<file path="config.mk">
export PLATFORM = asap7
export DESIGN_NAME = csa_pipe
export DESIGN_NICKNAME = d
export VERILOG_FILES = /design/src/rtl/csa_pkg.sv /design/src/rtl/csa_block_dual.sv /design/src/rtl/csa_pipe.sv
export SDC_FILE = /design/constraint.sdc
export NUM_CORES = 1
export LEC_CHECK = 0
export BUFFER_PORTS_ARGS = -buffer_cell BUFx2_ASAP7_75t_R
export CELL_PAD_IN_SITES_DETAIL_PLACEMENT = 1
export CELL_PAD_IN_SITES_GLOBAL_PLACEMENT = 2
export CORE_UTILIZATION = 43
export CORNER = TC
export CTS_CLUSTER_DIAMETER = 10
export DETAILED_ROUTE_END_ITERATION = 16
export GPL_ROUTABILITY_DRIVEN = 1
export PLACE_DENSITY_LB_ADDON = 0.1
export SKIP_LAST_GASP = 1
export SYNTH_ARGS = -nofsm -noshare
export SYNTH_HDL_FRONTEND = slang
export SYNTH_SLANG_ARGS = --single-unit
</file>
<file path="constraint.sdc">
# times in ps, capacitances in fF
create_clock -name clk -period 922 [get_ports clk]
set_clock_uncertainty 10 [all_clocks]
set_input_delay 46.1 -clock clk [delete_from_list [all_inputs] [get_ports clk]]
set_output_delay 46.1 -clock clk [all_outputs]
set_load 0.5 [all_outputs]
</file>
<file path="src/rtl/csa_pkg.sv">
// Shared types and helpers for the pipelined carry-select adder/subtractor.
package csa_pkg;

   typedef enum logic {
      OP_ADD = 1'b0,
      OP_SUB = 1'b1
   } op_e;

   // Default geometry; csa_pipe is parameterised and may be built at others.
   localparam int CSA_WIDTH = 32;
   localparam int CSA_BLOCK = 8;
   localparam int CSA_NBLK  = CSA_WIDTH / CSA_BLOCK;

   // Stage-1 state at the default geometry: both speculative sums per block,
   // the effective carry-in and the operand sign bits needed for overflow.
   typedef struct packed {
      logic [CSA_NBLK-1:0][CSA_BLOCK-1:0] sum0;
      logic [CSA_NBLK-1:0][CSA_BLOCK-1:0] sum1;
      logic [CSA_NBLK-1:0]                cout0;
      logic [CSA_NBLK-1:0]                cout1;
      logic                               cin;
      logic                               a_msb;
      logic                               b_msb;
   } s1_t;

   // Signed overflow: operands agree in sign but the result does not.
   function automatic logic add_ovf(input logic a_msb, input logic b_msb,
                                    input logic s_msb);
      return (a_msb == b_msb) && (s_msb != a_msb);
   endfunction

endpackage

</file>
<file path="src/rtl/csa_block_dual.sv">
// One carry-select block: both carry-in hypotheses computed in parallel.
module csa_block_dual #(
   parameter int BLOCK = 8
) (
   input  logic [BLOCK-1:0] a,
   input  logic [BLOCK-1:0] b,
   output logic [BLOCK-1:0] sum0,
   output logic [BLOCK-1:0] sum1,
   output logic             cout0,
   output logic             cout1
);

   assign {cout0, sum0} = {1'b0, a} + {1'b0, b};
   assign {cout1, sum1} = {1'b0, a} + {1'b0, b} + {{BLOCK{1'b0}}, 1'b1};

endmodule

</file>
<file path="src/rtl/csa_pipe.sv">
// Two-stage carry-select adder/subtractor with valid/ready on both sides.
// Stage 1 registers per-block dual sums; stage 2 resolves the select chain.
module csa_pipe
   import csa_pkg::*;
#(
   parameter int WIDTH = CSA_WIDTH,
   parameter int BLOCK = CSA_BLOCK
) (
   input  logic             clk,
   input  logic             rst_n,
   input  logic             in_valid,
   output logic             in_ready,
   input  logic [WIDTH-1:0] a,
   input  logic [WIDTH-1:0] b,
   input  logic             c_in,
   input  op_e              op,
   output logic             out_valid,
   input  logic             out_ready,
   output logic [WIDTH-1:0] s,
   output logic             c_out,
   output logic             ovf
);

   localparam int NBLK = WIDTH / BLOCK;

   if ((WIDTH % BLOCK) != 0) begin : g_bad_geometry
      $error("csa_pipe: WIDTH (%0d) must be a multiple of BLOCK (%0d)", WIDTH, BLOCK);
   end

   // Stage-1 layout for the instantiated geometry (same fields as csa_pkg::s1_t).
   typedef struct packed {
      logic [NBLK-1:0][BLOCK-1:0] sum0;
      logic [NBLK-1:0][BLOCK-1:0] sum1;
      logic [NBLK-1:0]            cout0;
      logic [NBLK-1:0]            cout1;
      logic                       cin;
      logic                       a_msb;
      logic                       b_msb;
   } s1_local_t;

   logic                       s1_valid, s2_valid;
   logic                       adv1, adv2;
   logic [WIDTH-1:0]           b_eff;
   logic                       cin_eff;
   logic [NBLK-1:0][BLOCK-1:0] blk_sum0, blk_sum1;
   logic [NBLK-1:0]            blk_cout0, blk_cout1;
   s1_local_t                  s1_d, s1_q;
   logic [NBLK-1:0][BLOCK-1:0] sum_sel;
   logic                       chain_cout;

   // A stage moves when its successor is empty or draining this cycle.
   assign adv2      = !s2_valid || out_ready;
   assign adv1      = !s1_valid || adv2;
   assign in_ready  = adv1;
   assign out_valid = s2_valid;

   // Subtract is a + ~b + 1; the external carry-in only matters for add.
   assign b_eff   = (op == OP_SUB) ? ~b : b;
   assign cin_eff = (op == OP_SUB) ? 1'b1 : c_in;

   for (genvar k = 0; k < NBLK; k++) begin : g_blk
      csa_block_dual #(.BLOCK(BLOCK)) u_blk (
         .a     (a[k*BLOCK +: BLOCK]),
         .b     (b_eff[k*BLOCK +: BLOCK]),
         .sum0  (blk_sum0[k]),
         .sum1  (blk_sum1[k]),
         .cout0 (blk_cout0[k]),
         .cout1 (blk_cout1[k])
      );
   end

   assign s1_d = '{sum0:  blk_sum0,
                   sum1:  blk_sum1,
                   cout0: blk_cout0,
                   cout1: blk_cout1,
                   cin:   cin_eff,
                   a_msb: a[WIDTH-1],
                   b_msb: b_eff[WIDTH-1]};

   // Stage 1: capture the speculative sums on accept.
   always_ff @(posedge clk or negedge rst_n) begin
      if (!rst_n) begin
         s1_valid <= 1'b0;
         s1_q     <= '0;
      end else begin
         if (adv1) s1_valid <= in_valid;
         if (in_valid && adv1) s1_q <= s1_d;
      end
   end

   // Carry-select chain: each block's resolved carry picks the next block's sum.
   always_comb begin
      logic c;
      sum_sel = '0;
      c       = s1_q.cin;
      for (int k = 0; k < NBLK; k++) begin
         sum_sel[k] = c ? s1_q.sum1[k] : s1_q.sum0[k];
         c          = c ? s1_q.cout1[k] : s1_q.cout0[k];
      end
      chain_cout = c;
   end

   // Stage 2: register the resolved result; holds while the consumer stalls.
   always_ff @(posedge clk or negedge rst_n) begin
      if (!rst_n) begin
         s2_valid <= 1'b0;
         s        <= '0;
         c_out    <= 1'b0;
         ovf      <= 1'b0;
      end else begin
         if (adv2) s2_valid <= s1_valid;
         if (s1_valid && adv2) begin
            s     <= sum_sel;
            c_out <= chain_cout;
            ovf   <= add_ovf(s1_q.a_msb, s1_q.b_msb, sum_sel[NBLK-1][BLOCK-1]);
         end
      end
   end

endmodule

</file>
==> run_results.csv, run 1 <==
group,metric,value,unit
run_status,status,"complete, no violations",
sta,fin_setup_tns,0,ps
global_route,grtUsagem3,13.3,%
clock_network,cts_root_buffer,"BUFx4",
min_path,hp-class,"in2async",
route,routed_wl,2.30,mm
sta,setup_viol,0,
clock_network,cts.sinks,111,
critical_path,path_class,"reg2reg",
job,max_cap_violations,0,
critical_path,critPathArrivalTime,616,ps
final_layout,finalInstanceArea,133,um^2
clock_network,cts_tree,"built",
final_layout,post-route-util,48.8,%
route,firstDrtPassIters,3,
floorplanning,dieHeight,18.6,um
pwr,switching_power,0.182,mW
sta,slew_violations,0,
critical_path,cpPeakStageDelay,120,ps
clock_network,cts_htree_levels,3,
sta,grt_setup_unrepaired,"no",
clock_network,numCtsBuffers,9,
global_route,grt_usage,8.05,%
critical_path,crit_chain,"OAI21x1 -> AO21x1 -> AO21x1 -> NAND2x1 -> OA211x2 -> AO221x1 -> OA21x2",
placed_design,io_buffers,105,
pwr,power_density,3930,nW/um^2
sta,relSlewSlack,40.5,%
sta,min_period,564,ps
route,ant_nets,0,
critical_path,crit_fanout,19,
pwr,combPwrFrac,47.1,%
synth,yosys.area.top_type,"DFFASRHQNx1",
synth,syn-cell-area,119,um^2
route,m2Wirelength,1.18,mm
route,drt_iter0_drc,166,
critical_path,startpoint_type,"flip-flop",
synth,synth_most_common_cell,"INVx1",
pwr,pwr-share-clk,12.9,%
synth,synthFlopType,"DFFASRHQNx1",
synth,ys_async_sr_fraction,100,%
synth,synth.area.top_cells,"DFFASRHQNx1, XOR2x2, XNOR2x2",
synth,synth_seq_area_share,35.4,%
placed_design,dp_hpwl,1.80,mm
pwr,seqPwrFrac,40.0,%
final_layout,area_growth,12.2,%
route,drc,0,
floorplanning,die_area,347,um^2
clock_network,clock_latency,67,ps
critical_path,crit_top_cell,"AO21x1",
floorplanning,rows,61,
critical_path,endpoint_kind,"flip-flop",
route,dr_wl_m3,924,um
synth,syn_avg_cell_area,0.140,um^2
pwr,vdd.ir_drop.worst,1910,uV
floorplanning,initial_utilization,43.5,%
final_layout,drive_gt1_share,39.1,%
placed_design,place_congestion,0.531,
synth,synthTopCellsByCount,"INVx1, DFFASRHQNx1, AO21x1",
pwr,p_sw_share,34.8,%
synth,yosysWarnings,1,
synth,synthCells,851,
global_route,busiest_layer,"M2",
clock_network,cts_setup_buffers,0,
sta,tightest_slew,191,ps
pwr,p_int,0.342,mW
global_route,grt_pass1_wl,3.66,mm
synth,ys_ff_latch,111,
route,wl_per_cell,1.97,um
clock_network,clkTransAtPathRegs,28,ps
floorplanning,die_x,18.6,um
sta,fmax,1770,MHz
critical_path,critPathRequiredTime,974,ps
global_route,grt_overflow,0,
final_layout,diodes,0,
global_route,m4_usage,1.63,%
global_route,grtUsagem2,23.3,%
clock_network,ctsResizeCount,0,
critical_path,path_delay_family,"compound AO/OA/AOI/OAI gates",
critical_path,cp_slowest_cell,"DFFASRHQNx1",
placed_design,place_area,132,um^2
route,detailroute.via_count,7880,
global_route,grt_pass1_vias,7284,
clock_network,clock_path_buffers,2,
sta,hold_viol,0,
critical_path,cp_num_buf_inv,0,
floorplanning,fp.coreArea,273,um^2
pwr,leakage,84.0,nW
route,m4_length,142,um
final_layout,fin_nets,1118,
synth,synth_top_area_share,35.4,%
route,vias_per_cell,6.75,
global_route,grt_start_max_net_pins,59,
synth,yosys.cell_types.count,45,
sta,post-route-period-util,61.2,%
floorplanning,pin_count,106,
cell usage in the layout (no fill, tap or decap), types with 2 or more instances in the layout:
master / count
AOI211x1: 6
OR2x2: 10
AO32x1: 4
BUFx4: 9
AO31x2: 2
XNOR2x1: 2
AND4x1: 2
OAI22x1: 4
INVx1: 115
NOR3x1: 2
AOI22x1: 3
AO21x1: 92
DFFASRHQNx1: 111
NAND3x1: 4
BUFx2: 108
AND3x1: 22
OA211x2: 49
BUFx3: 7
OAI21x1: 14
NOR2x1: 26
NAND2x1: 57
OR5x1: 2
OA21x2: 44
AOI21x1: 12
TIEHIx1: 111
OA22x2: 10
AO22x1: 8
INVx4: 2
AND2x2: 40
AO221x1: 18
MAJx2: 10
XNOR2x2: 53
AOI221x1: 4
OR4x1: 2
FAx1: 4
XOR2x2: 57
OR3x1: 11
registers in the layout, indices dropped and copies added (netlist names):
register,flops
s1_q,75
s,32
c_out,1
out_valid,1
ovf,1
s1_valid,1
power groups by stage:
stage	combinational (mW)	sequential [mW]	clock (mW)
finish	0.247	0.210	0.0675
global route	0.262	0.212	0.0726
CTS	0.250	0.210	0.0692
detailed placement	0.249	0.215	0
global placement	0.247	0.214	0
floorplan	0.205	0.210	0
routing by layer:
metal  share of wire, %  up-vias
M5                  2.3        0
M2                   51     4435
M6                    0        0
M4                  6.2       49
M1                    -     3133
M7                    0        -
M3                   40      263
per-stage QoR:
stage | hold slack, ps | worst slack, ps | total power [mW] | cells
after floorplan | 14.9 | 401 | 0.415 | 961
after global placement | 47.5 | 366 | 0.461 | 1151
after detailed placement | 47.7 | 358 | 0.464 | 1151
after CTS | 8.70 | 356 | 0.529 | 1168
after global routing | 0.857 | 337 | 0.547 | 1168
final | 5.84 | 358 | 0.525 | 1168
timing repair:
| action | 4_1_cts | 5_1_grt |
|---|---|---|
| hold endpoints to repair | 21 | 0 |
| setup endpoints to repair | 0 | 0 |
| hold buffers | 4 | 0 |
worst reg2reg max path: cells and delay by family (launching register included):
kind	cells	stage delay [ps]
AND/OR/NAND/NOR	1	33
AO/OA/AOI/OAI	6	397
flip-flops	1	120
path summary, 6_finish.rpt:
check | start | end | slack [ps] | cells after the start
max in group asynchronous | rst_n | s1_q[25] | 742 | 3
min | rst_n | s[0] | 6 | 2
max | s1_q[2] | ovf | 358 | 7
max reg2reg | s1_q[2] | ovf | 358 | 7
min in group clk | out_ready | out_valid | 12 | 4
min reg2reg | s1_q[39] | s1_q[39] | 45 | 1
cell type report:
type	count	area, um^2
Clock buffer	10	1.12
Clock inverter	3	0.248
Fill cell	1858	140
Inverter	115	5.03
Multi-Input combinational cell	581	68.0
Sequential cell	111	42.1
Tap cell	122	3.56
Tie cell	111	4.86
Timing Repair Buffer	115	8.49
cell families after synthesis:
kind of cell | Yosys count | share of synthesized area [%]
AO/OA/AOI/OAI | 273 | 26.0
adder cells (fa/ha/maj) | 14 | 1.79
buffers and inverters | 158 | 7.37
other | 1 | 0.0368
flip-flops | 111 | 35.4
XOR/XNOR | 113 | 15.3
AND/OR/NAND/NOR | 181 | 14.1
Power figures use the tool's default switching activity.
==> inputs of run 2 (changes only) <==
- ABC_AREA: not set -> 1
- CORE_UTILIZATION: 43 -> 36
- clock period: 922 -> 500 ps (I/O delays scaled with it)
==> run 2 against run 1 <==
Sequential power grew 97%. Synthesized cell count grew 0.94%. Highest routed layer unchanged. Final area grew 1.0%. Critical endpoint is now s[29]. Critical path depth grew 4. Via count shrank 2.5%. Register-to-register slack lost 250 ps. Maximum frequency grew 44%.
==> run_results.csv, run 2 <==
group,metric,value,unit
run_status,status,"complete, no violations",
critical_path,critPathRequiredTime,540,ps
sta,slew_violations,0,
critical_path,crit_fanout,16,
synth,syn_avg_cell_area,0.136,um^2
global_route,grt_pass1_wl,3.84,mm
route,drt_iter0_drc,107,
floorplanning,die_area,400,um^2
final_layout,seq_area,42.1,um^2
sta,grt_setup_unrepaired,"no",
global_route,grt_overflow,0,
placed_design,place_congestion,0.531,
placed_design,place_ws,86.8,ps
final_layout,num-fill-cells,2094,
critical_path,startpoint_type,"flip-flop",
final_layout,diodes,0,
clock_network,cts_htree_levels,3,
route,wl_per_cell,1.95,um
synth,ys_ff_latch,111,
global_route,grt_pass1_vias,7307,
final_layout,largest_register_ffs,75,
floorplanning,die_x,20.0,um
critical_path,path_class,"reg2reg",
synth,synth_top_area_share,36.1,%
sta,hold_viol,0,
critical_path,endpoint_kind,"flip-flop",
synth,synthFlopType,"DFFASRHQNx1",
clock_network,clock_path_buffers,2,
clock_network,clkTransAtPathRegs,35,ps
final_layout,multi_input_area,66.1,um^2
synth,yosys.cell_types.count,35,
min_path,hp-class,"in2reg",
final_layout,reg_top3,"s1_q: 75 flops, s: 32 flops",
floorplanning,pin_count,106,
synth,synth.area.top_cells,"DFFASRHQNx1, XOR2x2, AO21x1",
synth,synthTopCellsByCount,"INVx1, DFFASRHQNx1, AO21x1",
sta,tightest_slew,289,ps
pwr,leakage,83.4,nW
clock_network,numCtsBuffers,9,
final_layout,fin_nets,1159,
floorplanning,fp.coreArea,319,um^2
synth,synthCells,859,
synth,ys_async_sr_fraction,100,%
synth,synth_seq_area_share,36.1,%
placed_design,dp_hpwl,1.85,mm
floorplanning,rows,66,
route,routed_wl,2.39,mm
final_layout,area_growth,15.4,%
pwr,vdd.ir_drop.worst,1810,uV
sta,fmax,2550,MHz
pwr,power,1.05,mW
route,detailroute.via_count,7686,
sta,post-route-period-util,78.4,%
route,firstDrtPassIters,3,
clock_network,cts.sinks,111,
final_layout,top_register,"s1_q",
sta,fin_setup_tns,0,ps
global_route,grt_usage,7.45,%
route,drc,0,
clock_network,clock_latency,71,ps
synth,yosysWarnings,1,
synth,synth_most_common_cell,"INVx1",
final_layout,final_cell_mix,"BUFx2, INVx1, DFFASRHQNx1, TIEHIx1, AO21x1",
synth,yosys.area.top_type,"DFFASRHQNx1",
route,ant_nets,0,
floorplanning,dieHeight,20.0,um
placed_design,io_buffers,105,
global_route,grt_start_max_net_pins,92,
floorplanning,initial_utilization,36.5,%
sta,finalWorstSetupSlack,108,ps
pwr,power_density,7820,nW/um^2
synth,syn-cell-area,117,um^2
sta,setup_viol,0,
sta,min_period,392,ps
sta,relSlewSlack,9.82,%
critical_path,critPathArrivalTime,432,ps
clock_network,cts_root_buffer,"BUFx4",
job,max_cap_violations,0,
route,vias_per_cell,6.29,
final_layout,layout_commonest_cell,"BUFx2",
clock_network,cts_tree,"built",
final_layout,drive_gt1_share,32.0,%
## run 2: cell types whose count changed in the layout (fill, tap and decap cells not counted), sizes merged, moves of 16 or more
cell,change
NOR2,+69
OA211,-40
NAND2,+39
OAI21,+37
XNOR2,-36
AOI21,+30
BUF,+24
AO221,-18
AND3,-17
XOR2,+16
## run 2: layout make-up
class                           instances  area share, %
Tap cell                              132           2.86
Tie cell                              111           3.60
Multi-Input combinational cell        590           49.1
Inverter                              124           4.06
Timing Repair Buffer                  138           7.84
Sequential cell                       111           31.2
Clock buffer                           11          0.942
Clock inverter                          5          0.368
## run 2: metrics by stage
step	util (%)	cell area, um^2	std cells	hold slack [ps]
2_1_floorplan	-	122	969	-6.16
3_3_place_gp	41.1	131	1187	46.0
3_5_place_dp	41.1	131	1187	46.9
4_1_cts	42.2	135	1222	1.24
5_1_grt	42.2	135	1222	0.423
6_report	42.2	135	1222	3.12
## run 2: path summary, 6_finish.rpt
kind	start	to	slack, ps	cells past startpoint
worst max-delay path	s1_q[2]	s[29]	108	11
worst min-delay path	a[25]	s1_q[36]	3	3
worst max register to register	s1_q[2]	s[29]	108	11
worst min register to register	s[9]	s[9]	45	1
max in group asynchronous	rst_n	s1_q[51]	419	5
min in group asynchronous	rst_n	s[8]	6	5
## run 2: logic make-up after synthesis
logic type,count (synthesis),synth area share [%]
other,1,0.0375
flip-flops,111,36.1
AO/OA/AOI/OAI,246,22.4
XOR/XNOR,93,12.9
adder cells (fa/ha/maj),5,0.812
AND/OR/NAND/NOR,246,20.6
buffers and inverters,157,7.25
## run 2: critical path: stages (launching register included)
cell	delay, ps
DFFASRHQNx1	76
NOR2x1	19
AOI21x1	14
BUFx3	34
NOR2x1	16
NOR2x1	19
AND2x2	25
NOR2x1	60
INVx1	32
AO21x1	30
AO21x1	26
OAI21x1	9
## run 2: repair_timing
action                                  CTS  global route
hold endpoints to repair                 75             0
setup buffers                             0             0
hold buffers                             19             0
endpoints found under the setup margin    0             0
## run 2: power by group
| part | leakage (nW) | total [mW] | switching [mW] | internal [mW] |
|---|---|---|---|---|
| clock network | 2.17 | 0.144 | 0.0918 | 0.0521 |
| logic | 61.7 | 0.495 | 0.258 | 0.237 |
| registers | 19.6 | 0.414 | 0.0514 | 0.362 |
## run 2: metal layers
metal  wire, um  share of wire [%]  vias to the layer above  global-route usage (%)
M1            -                  -                     3040                       -
M4          144                6.0                       55                    1.86
M5           52                2.2                        0                    1.76
M7            0                  0                        -                       0
M6            0                  0                        0                       0
M3          946                 40                      253                    12.1
M2         1240                 52                     4338                    21.2
==> inputs of run 3 (changes only) <==
- ABC_AREA: 1 -> 0
- clock period: 500 -> 330 ps (I/O delays scaled with it)
==> run 3 against run 2 <==
The flow now finishes with violations (negative setup slack). Clock power increased by 44%. Utilization increased by 2.9 points. Sequential power increased by 41%. First-iteration DRC count increased by 95%. Clock-buffer cell count increased by 2. Critical path depth decreased by 3. Largest cell class unchanged. Largest power group unchanged.
==> run_results.csv, run 3 (synthesis results as in run 1) <==
group,metric,value,unit
global_route,grt_overflow,0,
sta,tightest_slew,158,ps
clock_network,cts_tree,"built",
final_layout,diodes,0,
route,drt_iter0_drc,209,
floorplanning,pin_count,106,
placed_design,dp_hpwl,2.04,mm
critical_path,crit_fanout,5,
final_layout,finalInstanceArea,145,um^2
final_layout,fin_nets,1236,
sta,post-route-period-util,101,%
clock_network,cts_root_buffer,"BUFx4",
sta,setup_viol,1,
route,vias_per_cell,6.58,
pwr,power,1.58,mW
floorplanning,die_area,407,um^2
floorplanning,initial_utilization,36.9,%
critical_path,r2r_end,"ovf",
global_route,grt_usage,7.80,%
sta,min_period,333,ps
placed_design,dp_cells,1255,
route,drc,0,
route,m2Wirelength,1.32,mm
sta,finalWorstSetupSlack,-2.52,ps
final_layout,layout_commonest_cell,"BUFx2",
critical_path,timing.rr.start,"s1_q[2]",
clock_network,cts_htree_levels,3,
floorplanning,fp.coreArea,322,um^2
final_layout,final_cell_mix,"BUFx2, INVx1, DFFASRHQNx1, TIEHIx1, BUFx3",
pwr,vdd.ir_drop.worst,3120,uV
critical_path,endpoint_kind,"flip-flop",
final_layout,final_cells,1298,
sta,slew_violations,0,
clock_network,clkTransAtPathRegs,30,ps
final_layout,drive_gt1_share,46.1,%
critical_path,startpoint_type,"flip-flop",
floorplanning,die_x,20.2,um
critical_path,critPathArrivalTime,374,ps
job,max_cap_violations,0,
placed_design,io_buffers,105,
pwr,leakage,98.6,nW
placed_design,place_area,141,um^2
route,wl_per_cell,1.98,um
final_layout,reg_top3,"s1_q: 75 flops, s: 32 flops",
critical_path,reg2reg_slack,-3,ps
route,routed_wl,2.58,mm
clock_network,clock_path_buffers,2,
final_layout,top_register,"s1_q",
sta,relSlewSlack,50.7,%
placed_design,place_congestion,0.542,
min_path,hp-class,"in2async",
critical_path,path_class,"reg2reg",
pwr,power_density,10900,nW/um^2
global_route,grt_pass1_vias,7870,
final_layout,area_growth,22.1,%
floorplanning,rows,66,
route,detailroute.via_count,8544,
global_route,grt_start_max_net_pins,57,
run_status,failed_checks,"negative setup slack",
route,firstDrtPassIters,4,
final_layout,largest_register_ffs,75,
critical_path,crit_start,"s1_q[2]",
floorplanning,dieHeight,20.2,um
critical_path,critPathRequiredTime,372,ps
run_status,status,"complete, but fails checks",
critical_path,reg2reg_depth,8,
route,ant_nets,0,
global_route,grt_pass1_wl,4.14,mm
critical_path,crit_end,"ovf",
clock_network,clock_latency,69,ps
sta,fmax,3010,MHz
route,m4_length,137,um
clock_network,cts.sinks,111,
sta,hold_viol,0,
route,dr_wl_m3,1.06,mm
clock_network,numCtsBuffers,9,
sta,grt_setup_unrepaired,"yes",
## run 3: worst min-delay path by stage
stage	from	to	slack (ps)	depth (start not counted)
floorplan	rst_n	c_out	-15	0
global placement	out_ready	out_valid	24	2
detailed placement	rst_n	s1_q[10]	24	1
CTS	a[22]	s1_q[34]	0.02	5
global route	a[30]	s1_q[10]	0.2	4
finish	rst_n	s1_q[39]	1	5
## run 3: layer usage
layer	global-route usage, %	share of wire, %	vias up
M1	-	-	3371
M2	22.0	51	4833
M3	13.1	41	294
M4	1.66	5.3	46
M5	1.69	2.2	0
M6	0	0	0
M7	0	0	-
## run 3: through the flow
stage | hold WS, ps | setup WS [ps] | utilization, % | TNS (ps)
2_1_floorplan | -14.7 | -113 | - | -1850
3_3_place_gp | 23.6 | -72.6 | 43.8 | -1835
3_5_place_dp | 24.0 | -78.1 | 43.8 | -1996
4_1_cts | 0.0208 | -2.94 | 44.9 | -2.94
5_1_grt | 0.214 | -12.6 | 45.0 | -39.8
6_report | 1.42 | -2.52 | 45.0 | -2.52
## run 3: cell type report
class | instances | area [um^2]
clock buffer | 13 | 1.44
clock inverter | 2 | 0.175
fill | 2121 | 177
inverter | 115 | 5.06
multi-input combinational | 581 | 68.6
sequential | 111 | 42.1
tap | 132 | 3.85
tie | 111 | 4.86
timing repair buffer | 233 | 19.1
## run 3: what timing repair did
item | 4_1_cts | 5_1_grt
cloned | 2 | 0
pin swaps | 8 | 12
setup buffers | 1 | 6
resized for setup | 2 | 0
setup endpoints to repair | 8 | 11
endpoints found under the hold margin | 46 | 0
hold buffers | 20 | 0
## run 3: worst max-delay path, stage by stage (launching register included)
cell	delay [ps]
DFFASRHQNx1	80
BUFx3	30
OA211x2	34
AO21x1	26
AO21x2	36
NAND2x2	19
OA211x2	28
AO221x1	29
OA21x2	22
## run 3: where the power goes
| part | internal, mW | switching, mW |
|---|---|---|
| Clock | 0.0812 | 0.126 |
| Combinational | 0.435 | 0.357 |
| Sequential | 0.526 | 0.0579 |
